<file path="config.mk">
export PLATFORM = ihp-sg13g2
export DESIGN_NAME = fetch_stage_flat
export DESIGN_NICKNAME = d
export VERILOG_FILES = /design/src/rtl/mips_pkg.sv /design/src/rtl/fetch_stage_if.sv /design/src/rtl/fetch_stage_ifid_reg.sv /design/src/rtl/fetch_stage.sv /design/src/flat_wrapper.sv
export SDC_FILE = /design/constraint.sdc
export NUM_CORES = 1
export LEC_CHECK = 0
export BUFFER_PORTS_ARGS = -buffer_cell sg13g2_buf_2
export CORE_MARGIN = 25
export CORE_UTILIZATION = 52
export CTS_CLUSTER_SIZE = 4
export DETAILED_ROUTE_END_ITERATION = 7
export GPL_TIMING_DRIVEN = 0
export PLACE_DENSITY = 0.88
export SETUP_SLACK_MARGIN = 0.2
export SLEW_MARGIN = 10
export SYNTH_ARGS = -nofsm -noshare
export SYNTH_HDL_FRONTEND = slang
export SYNTH_SLANG_ARGS = --single-unit
</file>
<file path="constraint.sdc">
create_clock -name clk -period 2.55 [get_ports clk]
set_input_delay 0.1275 -clock clk [delete_from_list [all_inputs] [get_ports clk]]
set_output_delay 0.1275 -clock clk [all_outputs]
set_load 0.01 [all_outputs]
</file>
<file path="src/rtl/mips_pkg.sv">
// Shared MIPS pipeline definitions.
// Holds the bubble instruction, the boot PC and the IF/ID field widths so the
// fetch, decode and hazard logic all agree on the same constants.
// No ports: package only.
package mips_pkg;

  localparam int XLEN           = 32;
  localparam int IFID_INSTR_W   = 32;
  localparam int IFID_PC_W      = 32;

  // sll $0,$0,0 encodes as all zeros.
  localparam logic [IFID_INSTR_W-1:0] NOP_INSTR = 32'h0000_0000;
  localparam logic [XLEN-1:0]         RESET_PC  = 32'h0000_0000;

  // What the IF/ID register does on the next edge.
  typedef enum logic [1:0] {
    IFID_CAPTURE = 2'd0,  // take the fetched instruction and PC+4
    IFID_HOLD    = 2'd1,  // keep every field
    IFID_BUBBLE  = 2'd2   // insert a NOP, clear valid, keep PC+4
  } ifid_op_e;

  // Sequential PC step; 32-bit modulo so 0xFFFF_FFFC wraps to 0.
  function automatic logic [XLEN-1:0] pc_step(input logic [XLEN-1:0] pc);
    return pc + 32'd4;
  endfunction

endpackage

</file>
<file path="src/rtl/fetch_stage_if.sv">
// Instruction-memory bus between the fetch stage and instr_mem.
// Signals:
//   addr_imem_ram_o        fetch -> imem  byte address (fetch PC or load address)
//   wr_instr_imem_ram_o    fetch -> imem  boot-load write data
//   wr_en_imem_ram_o       fetch -> imem  boot-load write enable
//   read_instr_imem_ram_i  imem -> fetch  combinational read of addr_imem_ram_o
interface fetch_stage_if;

  logic [31:0] addr_imem_ram_o;
  logic [31:0] wr_instr_imem_ram_o;
  logic        wr_en_imem_ram_o;
  logic [31:0] read_instr_imem_ram_i;

  modport master (
    output addr_imem_ram_o,
    output wr_instr_imem_ram_o,
    output wr_en_imem_ram_o,
    input  read_instr_imem_ram_i
  );

  modport slave (
    input  addr_imem_ram_o,
    input  wr_instr_imem_ram_o,
    input  wr_en_imem_ram_o,
    output read_instr_imem_ram_i
  );

endinterface

</file>
<file path="src/rtl/fetch_stage_ifid_reg.sv">
// IF/ID pipeline register.
// Ports:
//   clk, rst_n      clock, asynchronous active-low reset
//   op              capture / hold / bubble for this edge
//   fetched_instr   instruction returned by instr_mem
//   fetched_pc4     PC+4 of the instruction being fetched
//   instr, pc_plus4, valid   registered IF/ID fields
module ifid_reg
  import mips_pkg::*;
#(
  parameter logic [IFID_INSTR_W-1:0] BUBBLE_INSTR = 32'h0000_0000
) (
  input  logic                    clk,
  input  logic                    rst_n,
  input  ifid_op_e                op,
  input  logic [IFID_INSTR_W-1:0] fetched_instr,
  input  logic [IFID_PC_W-1:0]    fetched_pc4,
  output logic [IFID_INSTR_W-1:0] instr,
  output logic [IFID_PC_W-1:0]    pc_plus4,
  output logic                    valid
);

  logic [IFID_INSTR_W-1:0] instr_reg;
  logic [IFID_PC_W-1:0]    pc_plus4_reg;
  logic                    valid_reg;

  always_ff @(posedge clk or negedge rst_n) begin
    if (!rst_n) begin
      instr_reg    <= BUBBLE_INSTR;
      pc_plus4_reg <= '0;
      valid_reg    <= 1'b0;
    end else begin
      case (op)
        IFID_CAPTURE: begin
          instr_reg    <= fetched_instr;
          pc_plus4_reg <= fetched_pc4;
          valid_reg    <= 1'b1;
        end
        // A bubble leaves PC+4 untouched; only the instruction and valid matter.
        IFID_BUBBLE: begin
          instr_reg <= BUBBLE_INSTR;
          valid_reg <= 1'b0;
        end
        default: ;  // hold
      endcase
    end
  end

  assign instr    = instr_reg;
  assign pc_plus4 = pc_plus4_reg;
  assign valid    = valid_reg;

endmodule

</file>
<file path="src/rtl/fetch_stage.sv">
// MIPS IF stage: PC register, next-PC selection, instr_mem addressing,
// boot-load write path and the IF/ID pipeline register.
// Ports:
//   clk, rst_n                 clock, asynchronous active-low reset
//   stall_fetch_i              hold PC and IF/ID
//   redirect_i, redirect_pc_i  taken branch/jump and its target
//   load_en_i                  boot-load mode (fetch frozen, PC parked at RESET_PC)
//   load_addr_i, load_instr_i, load_wr_i   boot-load word, address and strobe
//   imem                       instr_mem bus (master side)
//   pc_o                       current PC
//   ifid_instr_o, ifid_pc_plus4_o, ifid_valid_o   IF/ID register contents
//   misalign_o                 one-cycle pulse for a redirect target with [1:0] != 0
module fetch_stage #(
  parameter logic [31:0] RESET_PC  = mips_pkg::RESET_PC,
  parameter logic [31:0] NOP_INSTR = mips_pkg::NOP_INSTR
) (
  input  logic                 clk,
  input  logic                 rst_n,
  input  logic                 stall_fetch_i,
  input  logic                 redirect_i,
  input  logic [31:0]          redirect_pc_i,
  input  logic                 load_en_i,
  input  logic [31:0]          load_addr_i,
  input  logic [31:0]          load_instr_i,
  input  logic                 load_wr_i,
  fetch_stage_if.master        imem,
  output logic [31:0]          pc_o,
  output logic [31:0]          ifid_instr_o,
  output logic [31:0]          ifid_pc_plus4_o,
  output logic                 ifid_valid_o,
  output logic                 misalign_o
);

  import mips_pkg::*;

  logic [31:0] pc_reg;
  logic [31:0] pc_next;
  logic [31:0] pc_plus4;
  logic        misalign_reg;
  logic        misalign_next;
  ifid_op_e    ifid_op;

  assign pc_plus4 = pc_step(pc_reg);

  // The write enable is gated by rst_n so a load word presented while reset
  // is asserted never reaches memory.
  assign imem.addr_imem_ram_o     = load_en_i ? load_addr_i : pc_reg;
  assign imem.wr_instr_imem_ram_o = load_instr_i;
  assign imem.wr_en_imem_ram_o    = load_en_i & load_wr_i & rst_n;

  // Priority: load > redirect > stall > sequential fetch.
  always_comb begin
    pc_next       = pc_plus4;
    ifid_op       = IFID_CAPTURE;
    misalign_next = 1'b0;
    if (load_en_i) begin
      pc_next = RESET_PC;
      ifid_op = IFID_BUBBLE;
    end else if (redirect_i) begin
      // The instruction fetched this cycle is on the wrong path, so flush it.
      pc_next       = {redirect_pc_i[31:2], 2'b00};
      ifid_op       = IFID_BUBBLE;
      misalign_next = |redirect_pc_i[1:0];
    end else if (stall_fetch_i) begin
      pc_next = pc_reg;
      ifid_op = IFID_HOLD;
    end
  end

  always_ff @(posedge clk or negedge rst_n) begin
    if (!rst_n) begin
      pc_reg       <= RESET_PC;
      misalign_reg <= 1'b0;
    end else begin
      pc_reg       <= pc_next;
      misalign_reg <= misalign_next;
    end
  end

  ifid_reg #(
    .BUBBLE_INSTR (NOP_INSTR)
  ) u_ifid_reg (
    .clk           (clk),
    .rst_n         (rst_n),
    .op            (ifid_op),
    .fetched_instr (imem.read_instr_imem_ram_i),
    .fetched_pc4   (pc_plus4),
    .instr         (ifid_instr_o),
    .pc_plus4      (ifid_pc_plus4_o),
    .valid         (ifid_valid_o)
  );

  assign pc_o       = pc_reg;
  assign misalign_o = misalign_reg;

endmodule

</file>
<file path="src/flat_wrapper.sv">
// flat-port wrapper written by rule: the top's interface ports become plain ports
module fetch_stage_flat import mips_pkg::*;
#(
  parameter logic [31:0] RESET_PC  = mips_pkg::RESET_PC,
  parameter logic [31:0] NOP_INSTR = mips_pkg::NOP_INSTR
)
  (clk, rst_n, stall_fetch_i, redirect_i, redirect_pc_i, load_en_i, load_addr_i, load_instr_i, load_wr_i, pc_o, ifid_instr_o, ifid_pc_plus4_o, ifid_valid_o, misalign_o, imem_addr_imem_ram_o, imem_wr_instr_imem_ram_o, imem_wr_en_imem_ram_o, imem_read_instr_imem_ram_i);
  fetch_stage_if imem_i ();
  input  logic clk;
  input  logic rst_n;
  input  logic stall_fetch_i;
  input  logic redirect_i;
  input  logic [31:0] redirect_pc_i;
  input  logic load_en_i;
  input  logic [31:0] load_addr_i;
  input  logic [31:0] load_instr_i;
  input  logic load_wr_i;
  output logic [31:0] pc_o;
  output logic [31:0] ifid_instr_o;
  output logic [31:0] ifid_pc_plus4_o;
  output logic ifid_valid_o;
  output logic misalign_o;
  output wire logic [$bits(imem_i.addr_imem_ram_o)-1:0] imem_addr_imem_ram_o;
  output wire logic [$bits(imem_i.wr_instr_imem_ram_o)-1:0] imem_wr_instr_imem_ram_o;
  output wire logic [$bits(imem_i.wr_en_imem_ram_o)-1:0] imem_wr_en_imem_ram_o;
  input wire logic [$bits(imem_i.read_instr_imem_ram_i)-1:0] imem_read_instr_imem_ram_i;
  assign imem_addr_imem_ram_o = imem_i.addr_imem_ram_o;
  assign imem_wr_instr_imem_ram_o = imem_i.wr_instr_imem_ram_o;
  assign imem_wr_en_imem_ram_o = imem_i.wr_en_imem_ram_o;
  assign imem_i.read_instr_imem_ram_i = imem_read_instr_imem_ram_i;
  fetch_stage #(.RESET_PC(RESET_PC), .NOP_INSTR(NOP_INSTR)) u_core (.clk(clk), .rst_n(rst_n), .stall_fetch_i(stall_fetch_i), .redirect_i(redirect_i), .redirect_pc_i(redirect_pc_i), .load_en_i(load_en_i), .load_addr_i(load_addr_i), .load_instr_i(load_instr_i), .load_wr_i(load_wr_i), .imem(imem_i), .pc_o(pc_o), .ifid_instr_o(ifid_instr_o), .ifid_pc_plus4_o(ifid_pc_plus4_o), .ifid_valid_o(ifid_valid_o), .misalign_o(misalign_o));
endmodule
</file>
== Word-level counts from Yosys, hierarchy flattened ==
Cells that the tools add are included.

* Input port bits: 134
* Flip-flop bits (word level): 98
* Word-level logic and storage cells: 24
* Output and inout port bits: 163

* Bitwise logic cells: 2
* $add $sub $neg: 1
* Equal/unequal tests: 2
* Multiplexer cells: 11
* Reductions and logical operators: 3

{| class="wikitable"
|+ Operator list
! kind !! count
|-
| 32-bit two-way mux || 4
|-
| 32-bit one-hot mux with 2 select lines || 1
|-
| 32-bit by 3-bit adder with 32-bit output, second input constant || 1
|-
| 2-bit two-way mux || 2
|-
| 1-bit two-way mux || 3
|-
| 3-bit by 1-bit != test with 1-bit output, second input constant || 1
|-
| 1-bit bitwise AND || 2
|-
| 2-bit == test, second input constant || 1
|-
| 2-bit zero test || 1
|-
| 1-bit one-hot mux with 2 select lines || 1
|-
| 2-bit nonzero test || 1
|-
| 2-bit OR reduction || 1
|}

== Logic depth before layout (Yosys ltp) ==
Gate-level depths: netlist of the first run.

* Word-level depth: 5
* Gate-level depth with buffers: 9
* Depth with buffers taken out: 5

== Hierarchy ==
From an unflattened synthesis of the first run, not the netlist that was laid out.

* Cells, all modules: 580
* Area total of the unflattened synthesis: 9939.3 um2

{| class="wikitable"
|+ Modules (own cells, without submodules)
! module !! cells an instance !! seq. area each (um2) !! times used !! area each (um2)
|-
| fetch_stage || 371 || 1518.7 || 1 || 5074.9
|-
| ifid_reg || 209 || 3184.3 || 1 || 4864.4
|}

== Worst setup path before layout of the first run ==
No wires, ideal clock.

* Kind: flip-flop to flip-flop
* From: reg u_core.pc_reg[3] (netlist: u_core.pc_o[3])
* To: reg u_core.pc_reg[27] (netlist: u_core.pc_o[27])
* Setup time: 124 ps
* Setup slack: 1305 ps
* Path buffers: 3
* Data arrival time: 1121 ps
* Period minus slack after synthesis: 1245 ps
* Cell stages (with the launch flop): 9
* Required time: 2426 ps
* Path through: dfrbpq_1 > buf_8 > and4_1 > buf_4 > and4_1 > buf_4 > nand4_1 > xor2_1 > a21oi_1

* Cells in the longest elaborated chain, start to end: 4

{| class="wikitable"
|+ Ends and longest elaborated chain
! element !! RTL line !! RTL
|-
| from (decl) || fetch_stage.sv:36 || <nowiki>logic [31:0] pc_reg;</nowiki>
|-
| from (signal assigned) || fetch_stage.sv:75 || <nowiki>pc_reg <= pc_next;</nowiki>
|-
| 32-bit by 3-bit adder with 32-bit output || mips_pkg.sv:24 || <nowiki>return pc + 32'd4;</nowiki>
|-
| 32-bit two-way mux || fetch_stage.sv:64 || <nowiki>end else if (stall_fetch_i) begin</nowiki>
|-
| 32-bit two-way mux || fetch_stage.sv:59 || <nowiki>end else if (redirect_i) begin</nowiki>
|-
| 32-bit two-way mux || fetch_stage.sv:56 || <nowiki>if (load_en_i) begin</nowiki>
|}

No other way between the ends. The select of a mux whose other input is x is not followed.
A chain may end at the register's enable or synchronous reset.

== Worst setup path after layout of the first run ==
* From: in load_en_i
* To: reg u_core.u_ifid_reg.pc_plus4_reg[26] (netlist: u_core.u_ifid_reg.pc_plus4[26])

* Cells in the longest elaborated chain, start to end: 2

{| class="wikitable"
|+ Ends and longest elaborated chain
! element !! RTL line !! RTL
|-
| from (decl) || flat_wrapper.sv:14 || <nowiki>input logic load_en_i;</nowiki>
|-
| 2-bit two-way mux || fetch_stage.sv:56 ||
|-
| 2-bit zero test || fetch_stage_ifid_reg.sv:33 || <nowiki>case (op)</nowiki>
|-
| to (signal assigned) || fetch_stage_ifid_reg.sv:36 || <nowiki>pc_plus4_reg <= fetched_pc4;</nowiki>
|-
| to (decl) || fetch_stage_ifid_reg.sv:24 || <nowiki>logic [IFID_PC_W-1:0] pc_plus4_reg;</nowiki>
|}

No other way between the ends.

==> results.toml, run 1 <==
[clock_network]
htreeDepth = 4
cts_tree = "built"
cts-root-buf = "buf_4"
clkLatencyLatePin_ns = 0.34
clock_sinks = 94
cts_buffers = 17
clk_pin_slew_worst_paths_ns = 0.04
cts_resized = 0
postCtsSetupRepairBufs = 0
clk_path_buf_depth = 2

[critical_path]
end_kind = "flip-flop"
crit_buf_inv = 11
cp.required_ns = 2.76
cp_common_cell = "buf_1"
crit_chain = "buf_4, buf_1, inv_2, buf_1, nand2_1, buf_2, buf_1, nor2_1, buf_2, buf_4, buf_1, buf_2, buf_1, a21oi_1"
crit_slowest_cell = "buf_1"
cp_max_fo = 8
crit_arrival_ns = 1.87
worst_path_dominant_cell_family = "buffers and inverters"
crit_type = "in2reg"
cpPeakStageDelay_ns = 0.19
worstSetupStartpointType = "primary input"

[timing]
min_period_ns = 1.66
drv_slew = 0
finalSetupTns_ns = 0
rsz0062_at_grt = "no"
report.final.setup_viol = 0
final_hold_viol_count = 0
layout_setup_ws_ns = 0.889
timing.final.crit_share = 0.651
relSlewSlack = 0.869
drv_fanout = 1
skew_ns = 0.00427
fmax_ghz = 0.602
tightest_slew_ns = 0.327

[power]
power_mw = 3.66
p_leak_nw = 409
swShare = 0.203
p_comb_frac = 0.168
peakVddDrop_mv = 2.80
p_int_mw = 2.91
clkPwrFrac = 0.236
power.switching_uw = 745
powerDensity_nw_per_um2 = 261
pwr-share-seq = 0.597

[detailed_routing]
vias = 6032
drcViolationCount = 0
via_per_inst = 5.94
wl_metal3_mm = 13.8
dr.pass1.iters = 5
wl_per_cell_um = 33.6
drt-metal2-wl_mm = 17.7
wl_metal4_mm = 2.57
drt-total-wl_mm = 34.2
drt_iter0_drc = 515
ant_nets = 0

[layout]
area_delta_synth_final_pct = 41.9
largest_reg_flops = 32
layout-drive-gt1-share = 0.322
nNetsFinal = 1149
antenna_cells = 0

[run_status]
violations = "max-fanout violations"
status = "finished with violations"

[synth]
postSynthAreaPerCell_um2 = 15.9
ys_ff_latch = 94
syn_area_um2 = 9890
ys_seq_area_frac = 0.466
ys_warn_count = 1
netlist_instances = 621
synthDistinctLibCells = 32

[min_path]
hold_path_class = "in2reg"

[placement]
dp_slack_ns = 0.604
numPortBuffers = 257
globalplace.congestion = 0.609
hpwl_mm = 26.0

[die]
initial_core_util = 0.529
taps = 0
rows = 36
core_um2 = 18700
die_y_um = 188
die_x_um = 188
dieArea_um2 = 35300
io_pins = 297

[global_routing]
grt_antenna_before_repair = 0
grt_pass1_vias = 6033
grt_overflow = 0
grt_pass1_wl_mm = 49.1
grt_max_degree = 17
grt_usage = 0.126

[run]
max_cap_viol_count = 0
worst reg2reg max path: cells and delay by family, from the launching register on:
family                    cells  stage delay, ns
and+or+nand+nor               3            0.58
buffers and inverters         4            0.51
DFF                           1            0.22
xor gates and xnor gates      1            0.13
AOI/OAI and AO/OA             1            0.09
area by class of cell:
| class | instances | area [µm²] |
|---|---|---|
| fill | 795 | 4650 |
| clock buffer | 17 | 392 |
| buffer | 98 | 974 |
| tie | 4 | 29.0 |
| sequential | 94 | 4600 |
| clock inverter | 2 | 10.9 |
| timing repair buffer | 372 | 3720 |
| inverter | 12 | 68.9 |
| multi-input combinational | 416 | 4230 |
cells in the mapped netlist:
master / number / share of area
nor2_2: 1 / 0.0011
buf_2: 15 / 0.014
nor2b_1: 2 / 0.0018
and4_2: 1 / 0.0017
nand2_1: 97 / 0.071
buf_8: 10 / 0.024
dfrbpq_1: 94 / 0.47
buf_1: 63 / 0.046
nor3_1: 11 / 0.010
and2_1: 5 / 0.0046
nand2b_1: 1 / 0.00092
nand4_1: 17 / 0.019
or2_1: 3 / 0.0028
and3_1: 3 / 0.0039
inv_2: 2 / 0.0015
a21oi_1: 90 / 0.083
or3_1: 1 / 0.0013
nor2_1: 44 / 0.032
xor2_1: 19 / 0.028
or4_1: 1 / 0.0015
mux2_1: 24 / 0.044
buf_4: 10 / 0.015
nand3_1: 13 / 0.012
nor3_2: 8 / 0.013
a21oi_2: 1 / 0.0015
o21ai_1: 28 / 0.026
tielo: 1 / 0.00073
inv_1: 10 / 0.0055
nor4_2: 5 / 0.011
xnor2_1: 34 / 0.050
and4_1: 3 / 0.0044
nor4_1: 4 / 0.0044
path summary, 6_finish.rpt:
path                                                          from                                          to  slack [ns]  depth (start not counted)
setup / recovery                                         load_en_i  u_core.u_ifid_reg.pc_plus4[26]$_DFFE_PN0P_        0.89                         14
hold / removal                                   redirect_pc_i[24]                 u_core.pc_o[24]$_DFFE_PN0P_       0.006                          3
setup reg to reg                       u_core.pc_o[11]$_DFFE_PN0P_                 u_core.pc_o[30]$_DFFE_PN0P_        0.89                          9
hold reg to reg            u_core.u_ifid_reg.instr[12]$_DFFE_PN0P_     u_core.u_ifid_reg.instr[12]$_DFFE_PN0P_        0.30                          2
max in group asynchronous                                    rst_n      u_core.u_ifid_reg.instr[4]$_DFFE_PN0P_        1.57                          5
min in group asynchronous                                    rst_n  u_core.u_ifid_reg.pc_plus4[20]$_DFFE_PN0P_        0.28                          3
timing repair:
action                                  in CTS  in global routing
endpoints found under the setup margin       0                  0
endpoints found under the hold margin       59                  1
hold buffers                                60                  1
per-layer routing:
layer,part of all wire,global-route usage
Metal2,0.52,0.328
Metal4,0.075,0.0162
Metal3,0.41,0.179
Metal5,0.0020,0
kinds of logic after synthesis:
logic type	count (synthesis)	synth area share
buffers and inverters	110	0.105
multiplexers	24	0.0440
other	1	0.000734
XOR/XNOR	53	0.0778
AO/OA/AOI/OAI	119	0.110
AND/OR/NAND/NOR	220	0.197
flip-flops	94	0.466
layout by cell type (no fill, tap or decap), types with 5 or more instances in the layout:
master,Yosys,routed
a21oi_1,90,90
nor3_1,11,11
nor2_1,44,44
nor3_2,8,8
nand2_1,97,97
buf_1,63,117
buf_8,10,26
dfrbpq_1,94,94
xnor2_1,34,34
o21ai_1,28,28
buf_2,15,272
nor4_2,5,5
nand3_1,13,13
mux2_1,24,24
inv_1,10,12
dlygate4sd3_1,0,61
buf_4,10,11
and2_1,5,5
nand4_1,17,17
xor2_1,19,19
metrics by stage:
stage / util / hold slack [ns] / std cells / cell area, µm²
after floorplan: - / 0.223 / 624 / 9910
after global placement: 0.655 / 0.285 / 881 / 12200
after detailed placement: 0.676 / 0.288 / 935 / 12600
after CTS: 0.750 / 0.00357 / 1014 / 14000
after global routing: 0.751 / 0.0000632 / 1015 / 14000
final: 0.751 / 0.00640 / 1015 / 14000
power by group through the flow:
stage               clock network, mW  registers, mW  logic [mW]
finish                          0.862           2.18       0.614
CTS                             0.856           2.18       0.608
global placement                    0           2.20       0.518
floorplan                           0           2.22       0.216
global route                    0.928           2.19       0.667
detailed placement                  0           2.20       0.545
Note: power is estimated with default switching activity, not from simulation.
==> run 2: changes to the inputs <==
CORE_UTILIZATION = 48   (was 52)
PLACE_DENSITY = 0.82   (was 0.88)
clock period = 1.6 ns   (was 2.55 ns; I/O delays follow)
==> results.toml, run 2 (synthesis results as in run 1) <==
[die]
io_pins = 297
initial_core_util = 0.494
rows = 37
taps = 0
core_um2 = 20000
dieArea_um2 = 37500
die_x_um = 194
die_y_um = 194

[critical_path]
crit_chain = "buf_8, and4_2, nand4_1, buf_4, buf_8, buf_16, nor4_2, xnor2_1, a21oi_1"
cp_max_fo = 6
crit_slowest_cell = "and4_2"
worstSetupStartpointType = "flip-flop"
cpPeakStageDelay_ns = 0.21
cp.required_ns = 1.76
crit_arrival_ns = 1.55
crit_type = "reg2reg"
crit_path_start = "u_core.pc_o[9]$_DFFE_PN0P_"
worst_path_dominant_cell_family = "simple AND/OR/NAND/NOR gates"
r2r-start = "u_core.pc_o[9]$_DFFE_PN0P_"
crit_buf_inv = 4
cp_common_cell = "buf_8"
end_kind = "flip-flop"

[placement]
dp_slack_ns = -0.300
globalplace.congestion = 0.633
numPortBuffers = 257
hpwl_mm = 26.5

[power]
p_int_mw = 5.41
pwr-share-seq = 0.520
clkPwrFrac = 0.331
powerDensity_nw_per_um2 = 452
power_mw = 6.72
power.switching_mw = 1.31
swShare = 0.194
p_leak_nw = 463
peakVddDrop_mv = 8.23
p_comb_frac = 0.149

[detailed_routing]
vias = 6043
drt-metal2-wl_mm = 17.9
drt_iter0_drc = 460
ant_nets = 0
wl_metal3_mm = 15.0
wl_per_cell_um = 33.4
drcViolationCount = 0
drt-total-wl_mm = 34.9
dr.pass1.iters = 5
via_per_inst = 5.79
wl_metal4_mm = 2.05

[clock_network]
clkLatencyLatePin_ns = 0.29
htreeDepth = 4
clock_sinks = 94
cts_buffers = 17
cts-root-buf = "buf_8"
clk_pin_slew_worst_paths_ns = 0.03
clk_path_buf_depth = 2
cts_tree = "built"

[run_status]
violations = "max-fanout violations"
status = "finished with violations"

[timing]
timing.final.crit_share = 0.867
tightest_slew_ns = 0.347
holdWs_ns = 0.0323
drv_fanout = 1
report.final.setup_viol = 0
drv_slew = 0
rsz0062_at_grt = "yes"
skew_ns = 0.00563
fmax_ghz = 0.721
finalSetupTns_ns = 0
relSlewSlack = 0.862
min_period_ns = 1.39
layout_setup_ws_ns = 0.213
final_hold_viol_count = 0

[layout]
utilization = 0.743
area_delta_synth_final_pct = 50.2
mostFrequentLayoutCell = "buf_2"
largest_reg_flops = 32
nNetsFinal = 1177
antenna_cells = 0
final_cell_mix = "275 x buf_2, 128 x buf_1, 97 x nand2_1, 90 x a21oi_1, 83 x dfrbpq_1"
layout-drive-gt1-share = 0.343

[global_routing]
grt_pass1_wl_mm = 48.1
grt_pass1_vias = 6086
grt_antenna_before_repair = 0
grt_overflow = 0
grt_usage = 0.119
grt_max_degree = 17

[run]
max_cap_viol_count = 0

[min_path]
hp-start = "redirect_pc_i[5]"
hold_path_class = "in2reg"
-- run 2: cell count changes in the layout (fill, tap and decap cells not counted), sizes merged --
cell | previous run | this run
dlygate4sd3 | 61 | 62
buf | 426 | 453
-- run 2: worst min-delay path, cell delays in order --
cell and delay (ns):
buf_2 0.06, nand2_1 0.03, o21ai_1 0.05, and2_1 0.07
-- run 2: final cells by class --
cell class	instances	area [µm²]
Timing Repair Buffer	400	4070
Tie cell	4	29.0
Fill cell	835	5150
Sequential cell	94	4620
Clock buffer	17	749
Inverter	12	68.9
Buffer	98	1040
Clock inverter	2	10.9
Multi-Input combinational cell	416	4260
-- run 2: per-layer routing --
metal / share of wire / global-route usage
Metal2: 0.51 / 0.300
Metal3: 0.43 / 0.183
Metal4: 0.059 / 0.00768
Metal5: 0 / 0
-- run 2: through the flow --
step           instance area, µm²  std cells
3_3_place_gp                12200        881
2_1_floorplan                9910        624
5_1_grt                     14900       1043
4_1_cts                     14500       1022
3_5_place_dp                12600        936
6_report                    14900       1043
-- run 2: path summary, 6_finish.rpt --
check	to	slack (ns)	depth (start not counted)
min in group asynchronous	u_core.u_ifid_reg.pc_plus4[17]$_DFFE_PN0P_	0.32	3
setup / recovery	u_core.pc_o[30]$_DFFE_PN0P_	0.21	9
max in group asynchronous	u_core.u_ifid_reg.instr[13]$_DFFE_PN0P_	0.71	5
hold / removal	u_core.pc_o[5]$_DFFE_PN0P_	0.03	4
hold reg to reg	u_core.u_ifid_reg.instr[19]$_DFFE_PN0P_	0.30	2
setup reg to reg	u_core.pc_o[30]$_DFFE_PN0P_	0.21	9
-- run 2: power groups by stage --
stage | Clock (mW) | Sequential [mW] | Combinational [mW]
after global placement | 0 | 3.51 | 0.828
after CTS | 2.23 | 3.49 | 0.979
after global routing | 2.32 | 3.51 | 1.08
after detailed placement | 0 | 3.51 | 0.876
final | 2.22 | 3.50 | 1.00
after floorplan | 0 | 3.54 | 0.344
-- run 2: timing repair --
action,CTS,global route
endpoints found under the setup margin,27,33
pin swaps,5,15
hold endpoints to repair,61,0
gates cloned,0,0
resized for setup,11,34
setup buffers,5,21
hold buffers,62,0
==> run 3: changes to the inputs <==
CELL_PAD_IN_SITES_DETAIL_PLACEMENT = 0   (was unset)
CELL_PAD_IN_SITES_GLOBAL_PLACEMENT = 2   (was unset)
CORE_MARGIN = 20   (was 25)
CORE_UTILIZATION = 29   (was 48)
PLACE_DENSITY = unset   (was 0.82)
PLACE_DENSITY_LB_ADDON = 0.1   (was unset)
==> results.toml, run 3 (synthesis results as in run 1) <==
[run_status]
status = "finished with violations"
violations = "max-fanout violations"

[die]
taps = 0
io_pins = 297
dieArea_um2 = 50500
rows = 48
die_y_um = 225
core_um2 = 33400
initial_core_util = 0.296
die_x_um = 225

[clock_network]
clk_pin_slew_worst_paths_ns = 0.03
clock_sinks = 94
clk_path_buf_depth = 2
htreeDepth = 4
cts_tree = "built"
cts_buffers = 17
clkLatencyLatePin_ns = 0.30
cts-root-buf = "buf_8"

[detailed_routing]
drt_iter0_drc = 262
vias = 5768
via_per_inst = 5.51
ant_nets = 0
dr.pass1.iters = 4
drcViolationCount = 0
wl_per_cell_um = 34.1
drt-total-wl_mm = 35.7

[global_routing]
busiest_layer = "Metal2"
grt_pass1_wl_mm = 50.7
grt_usage = 0.0921
grt_pass1_vias = 6199
grt_max_degree = 17
grtUsagemetal3 = 0.154
use_metal4 = 0.00216
grt_antenna_before_repair = 0
grt_overflow = 0
metal2_usage = 0.219

[timing]
skew_ns = 0.00333
report.final.setup_viol = 0
final_hold_viol_count = 0
min_period_ns = 1.36
rsz0062_at_grt = "yes"
relSlewSlack = 0.869
tightest_slew_ns = 0.328
drv_fanout = 1
fmax_ghz = 0.737
timing.final.crit_share = 0.848
drv_slew = 0

[placement]
numPortBuffers = 257
globalplace.congestion = 0.676
place_area_um2 = 12600
dp.cells = 936
hpwl_mm = 28.7

[critical_path]
cp.required_ns = 1.78
crit_arrival_ns = 1.54
cp_max_fo = 5
end_kind = "flip-flop"
crit_type = "reg2reg"
cpPeakStageDelay_ns = 0.22
r2r_setup_slack_ns = 0.24
worstSetupStartpointType = "flip-flop"
crit_chain = "buf_8, buf_1, nand4_1, nor4_2, buf_2, nand4_1, xor2_1, a21oi_2"
crit_slowest_cell = "nand4_1"
cp_common_cell = "nand4_1"

[layout]
utilization = 0.446
fillers = 2066
fin_cells = 1047
antenna_cells = 0
final_area_um2 = 14900
largest_reg_flops = 32
layout-drive-gt1-share = 0.346
nNetsFinal = 1181
mostFrequentLayoutCell = "buf_2"
final_cell_mix = "275 x buf_2, 130 x buf_1, 97 x nand2_1, 89 x a21oi_1, 85 x dfrbpq_1"
area_delta_synth_final_pct = 50.8

[power]
powerDensity_nw_per_um2 = 452
clkPwrFrac = 0.333
peakVddDrop_mv = 28.7
p_comb_frac = 0.148
pwr-share-seq = 0.519
p_int_mw = 5.41
power.switching_mw = 1.32
swShare = 0.196
p_leak_nw = 1260

[run]
max_cap_viol_count = 0

[min_path]
hold_path_class = "in2reg"
-- run 3: final timing paths --
| check | start | to | cells past startpoint |
|---|---|---|---|
| max | u_core.pc_o[11]$_DFFE_PN0P_ | u_core.u_ifid_reg.pc_plus4[19]$_DFFE_PN0P_ | 8 |
| min | redirect_pc_i[5] | u_core.pc_o[5]$_DFFE_PN0P_ | 4 |
| max reg2reg | u_core.pc_o[11]$_DFFE_PN0P_ | u_core.u_ifid_reg.pc_plus4[19]$_DFFE_PN0P_ | 8 |
| min reg2reg | u_core.u_ifid_reg.valid$_DFFE_PN0P_ | u_core.u_ifid_reg.valid$_DFFE_PN0P_ | 2 |
| max in group asynchronous | rst_n | u_core.u_ifid_reg.pc_plus4[20]$_DFFE_PN0P_ | 5 |
| min in group asynchronous | rst_n | u_core.u_ifid_reg.pc_plus4[23]$_DFFE_PN0P_ | 3 |
-- run 3: what timing repair did --
| action | CTS | global route |
|---|---|---|
| hold buffers | 62 | 1 |
| gates cloned | 0 | 0 |
| hold endpoints to repair | 61 | 1 |
| setup buffers | 8 | 21 |
| pin swaps | 4 | 19 |
| endpoints found under the setup margin | 27 | 33 |
| resized for setup | 18 | 27 |
-- run 3: routing by layer --
layer,wire (µm),vias up
Metal2,18500,2715
Metal3,16700,85
Metal4,488,0
Metal5,0,-
Metal1,-,2968
-- run 3: cell type report --
type	instances	area, µm²	area share
clock inverter	2	10.9	0.000730
clock buffer	17	749	0.0502
multi-input combinational	416	4300	0.288
buffer	98	1030	0.0690
tie	4	29.0	0.00195
inverter	12	68.9	0.00462
sequential	94	4620	0.310
timing repair buffer	404	4110	0.275
-- run 3: stage by stage --
step / power [mW] / setup slack [ns] / hold WS [ns] / TNS [ns]
after global routing: 6.98 / 0.180 / 0.0430 / 0
final: 6.73 / 0.244 / 0.0261 / 0
after global placement: 4.38 / -0.0378 / 0.249 / -1.02
after floorplan: 3.89 / 0.355 / 0.176 / 0
after CTS: 6.79 / 0.193 / 0.0000659 / 0
after detailed placement: 4.41 / -0.456 / 0.253 / -5.27
-- run 3: power by group through the flow --
stage          Clock (mW)  Combinational, mW  Sequential [mW]
6_report             2.24              0.998             3.50
5_1_grt              2.38               1.09             3.51
4_1_cts              2.29               1.00             3.49
3_5_place_dp            0              0.896             3.52
3_3_place_gp            0              0.855             3.52
2_1_floorplan           0              0.344             3.54
-- run 3: critical path: cells and delay by family (launching register included) --
kind / cells / cell delay, ns
AO/OA/AOI/OAI: 1 / 0.08
XOR/XNOR: 1 / 0.14
buffers and inverters: 3 / 0.30
flip-flops: 1 / 0.19
AND/OR/NAND/NOR: 3 / 0.53
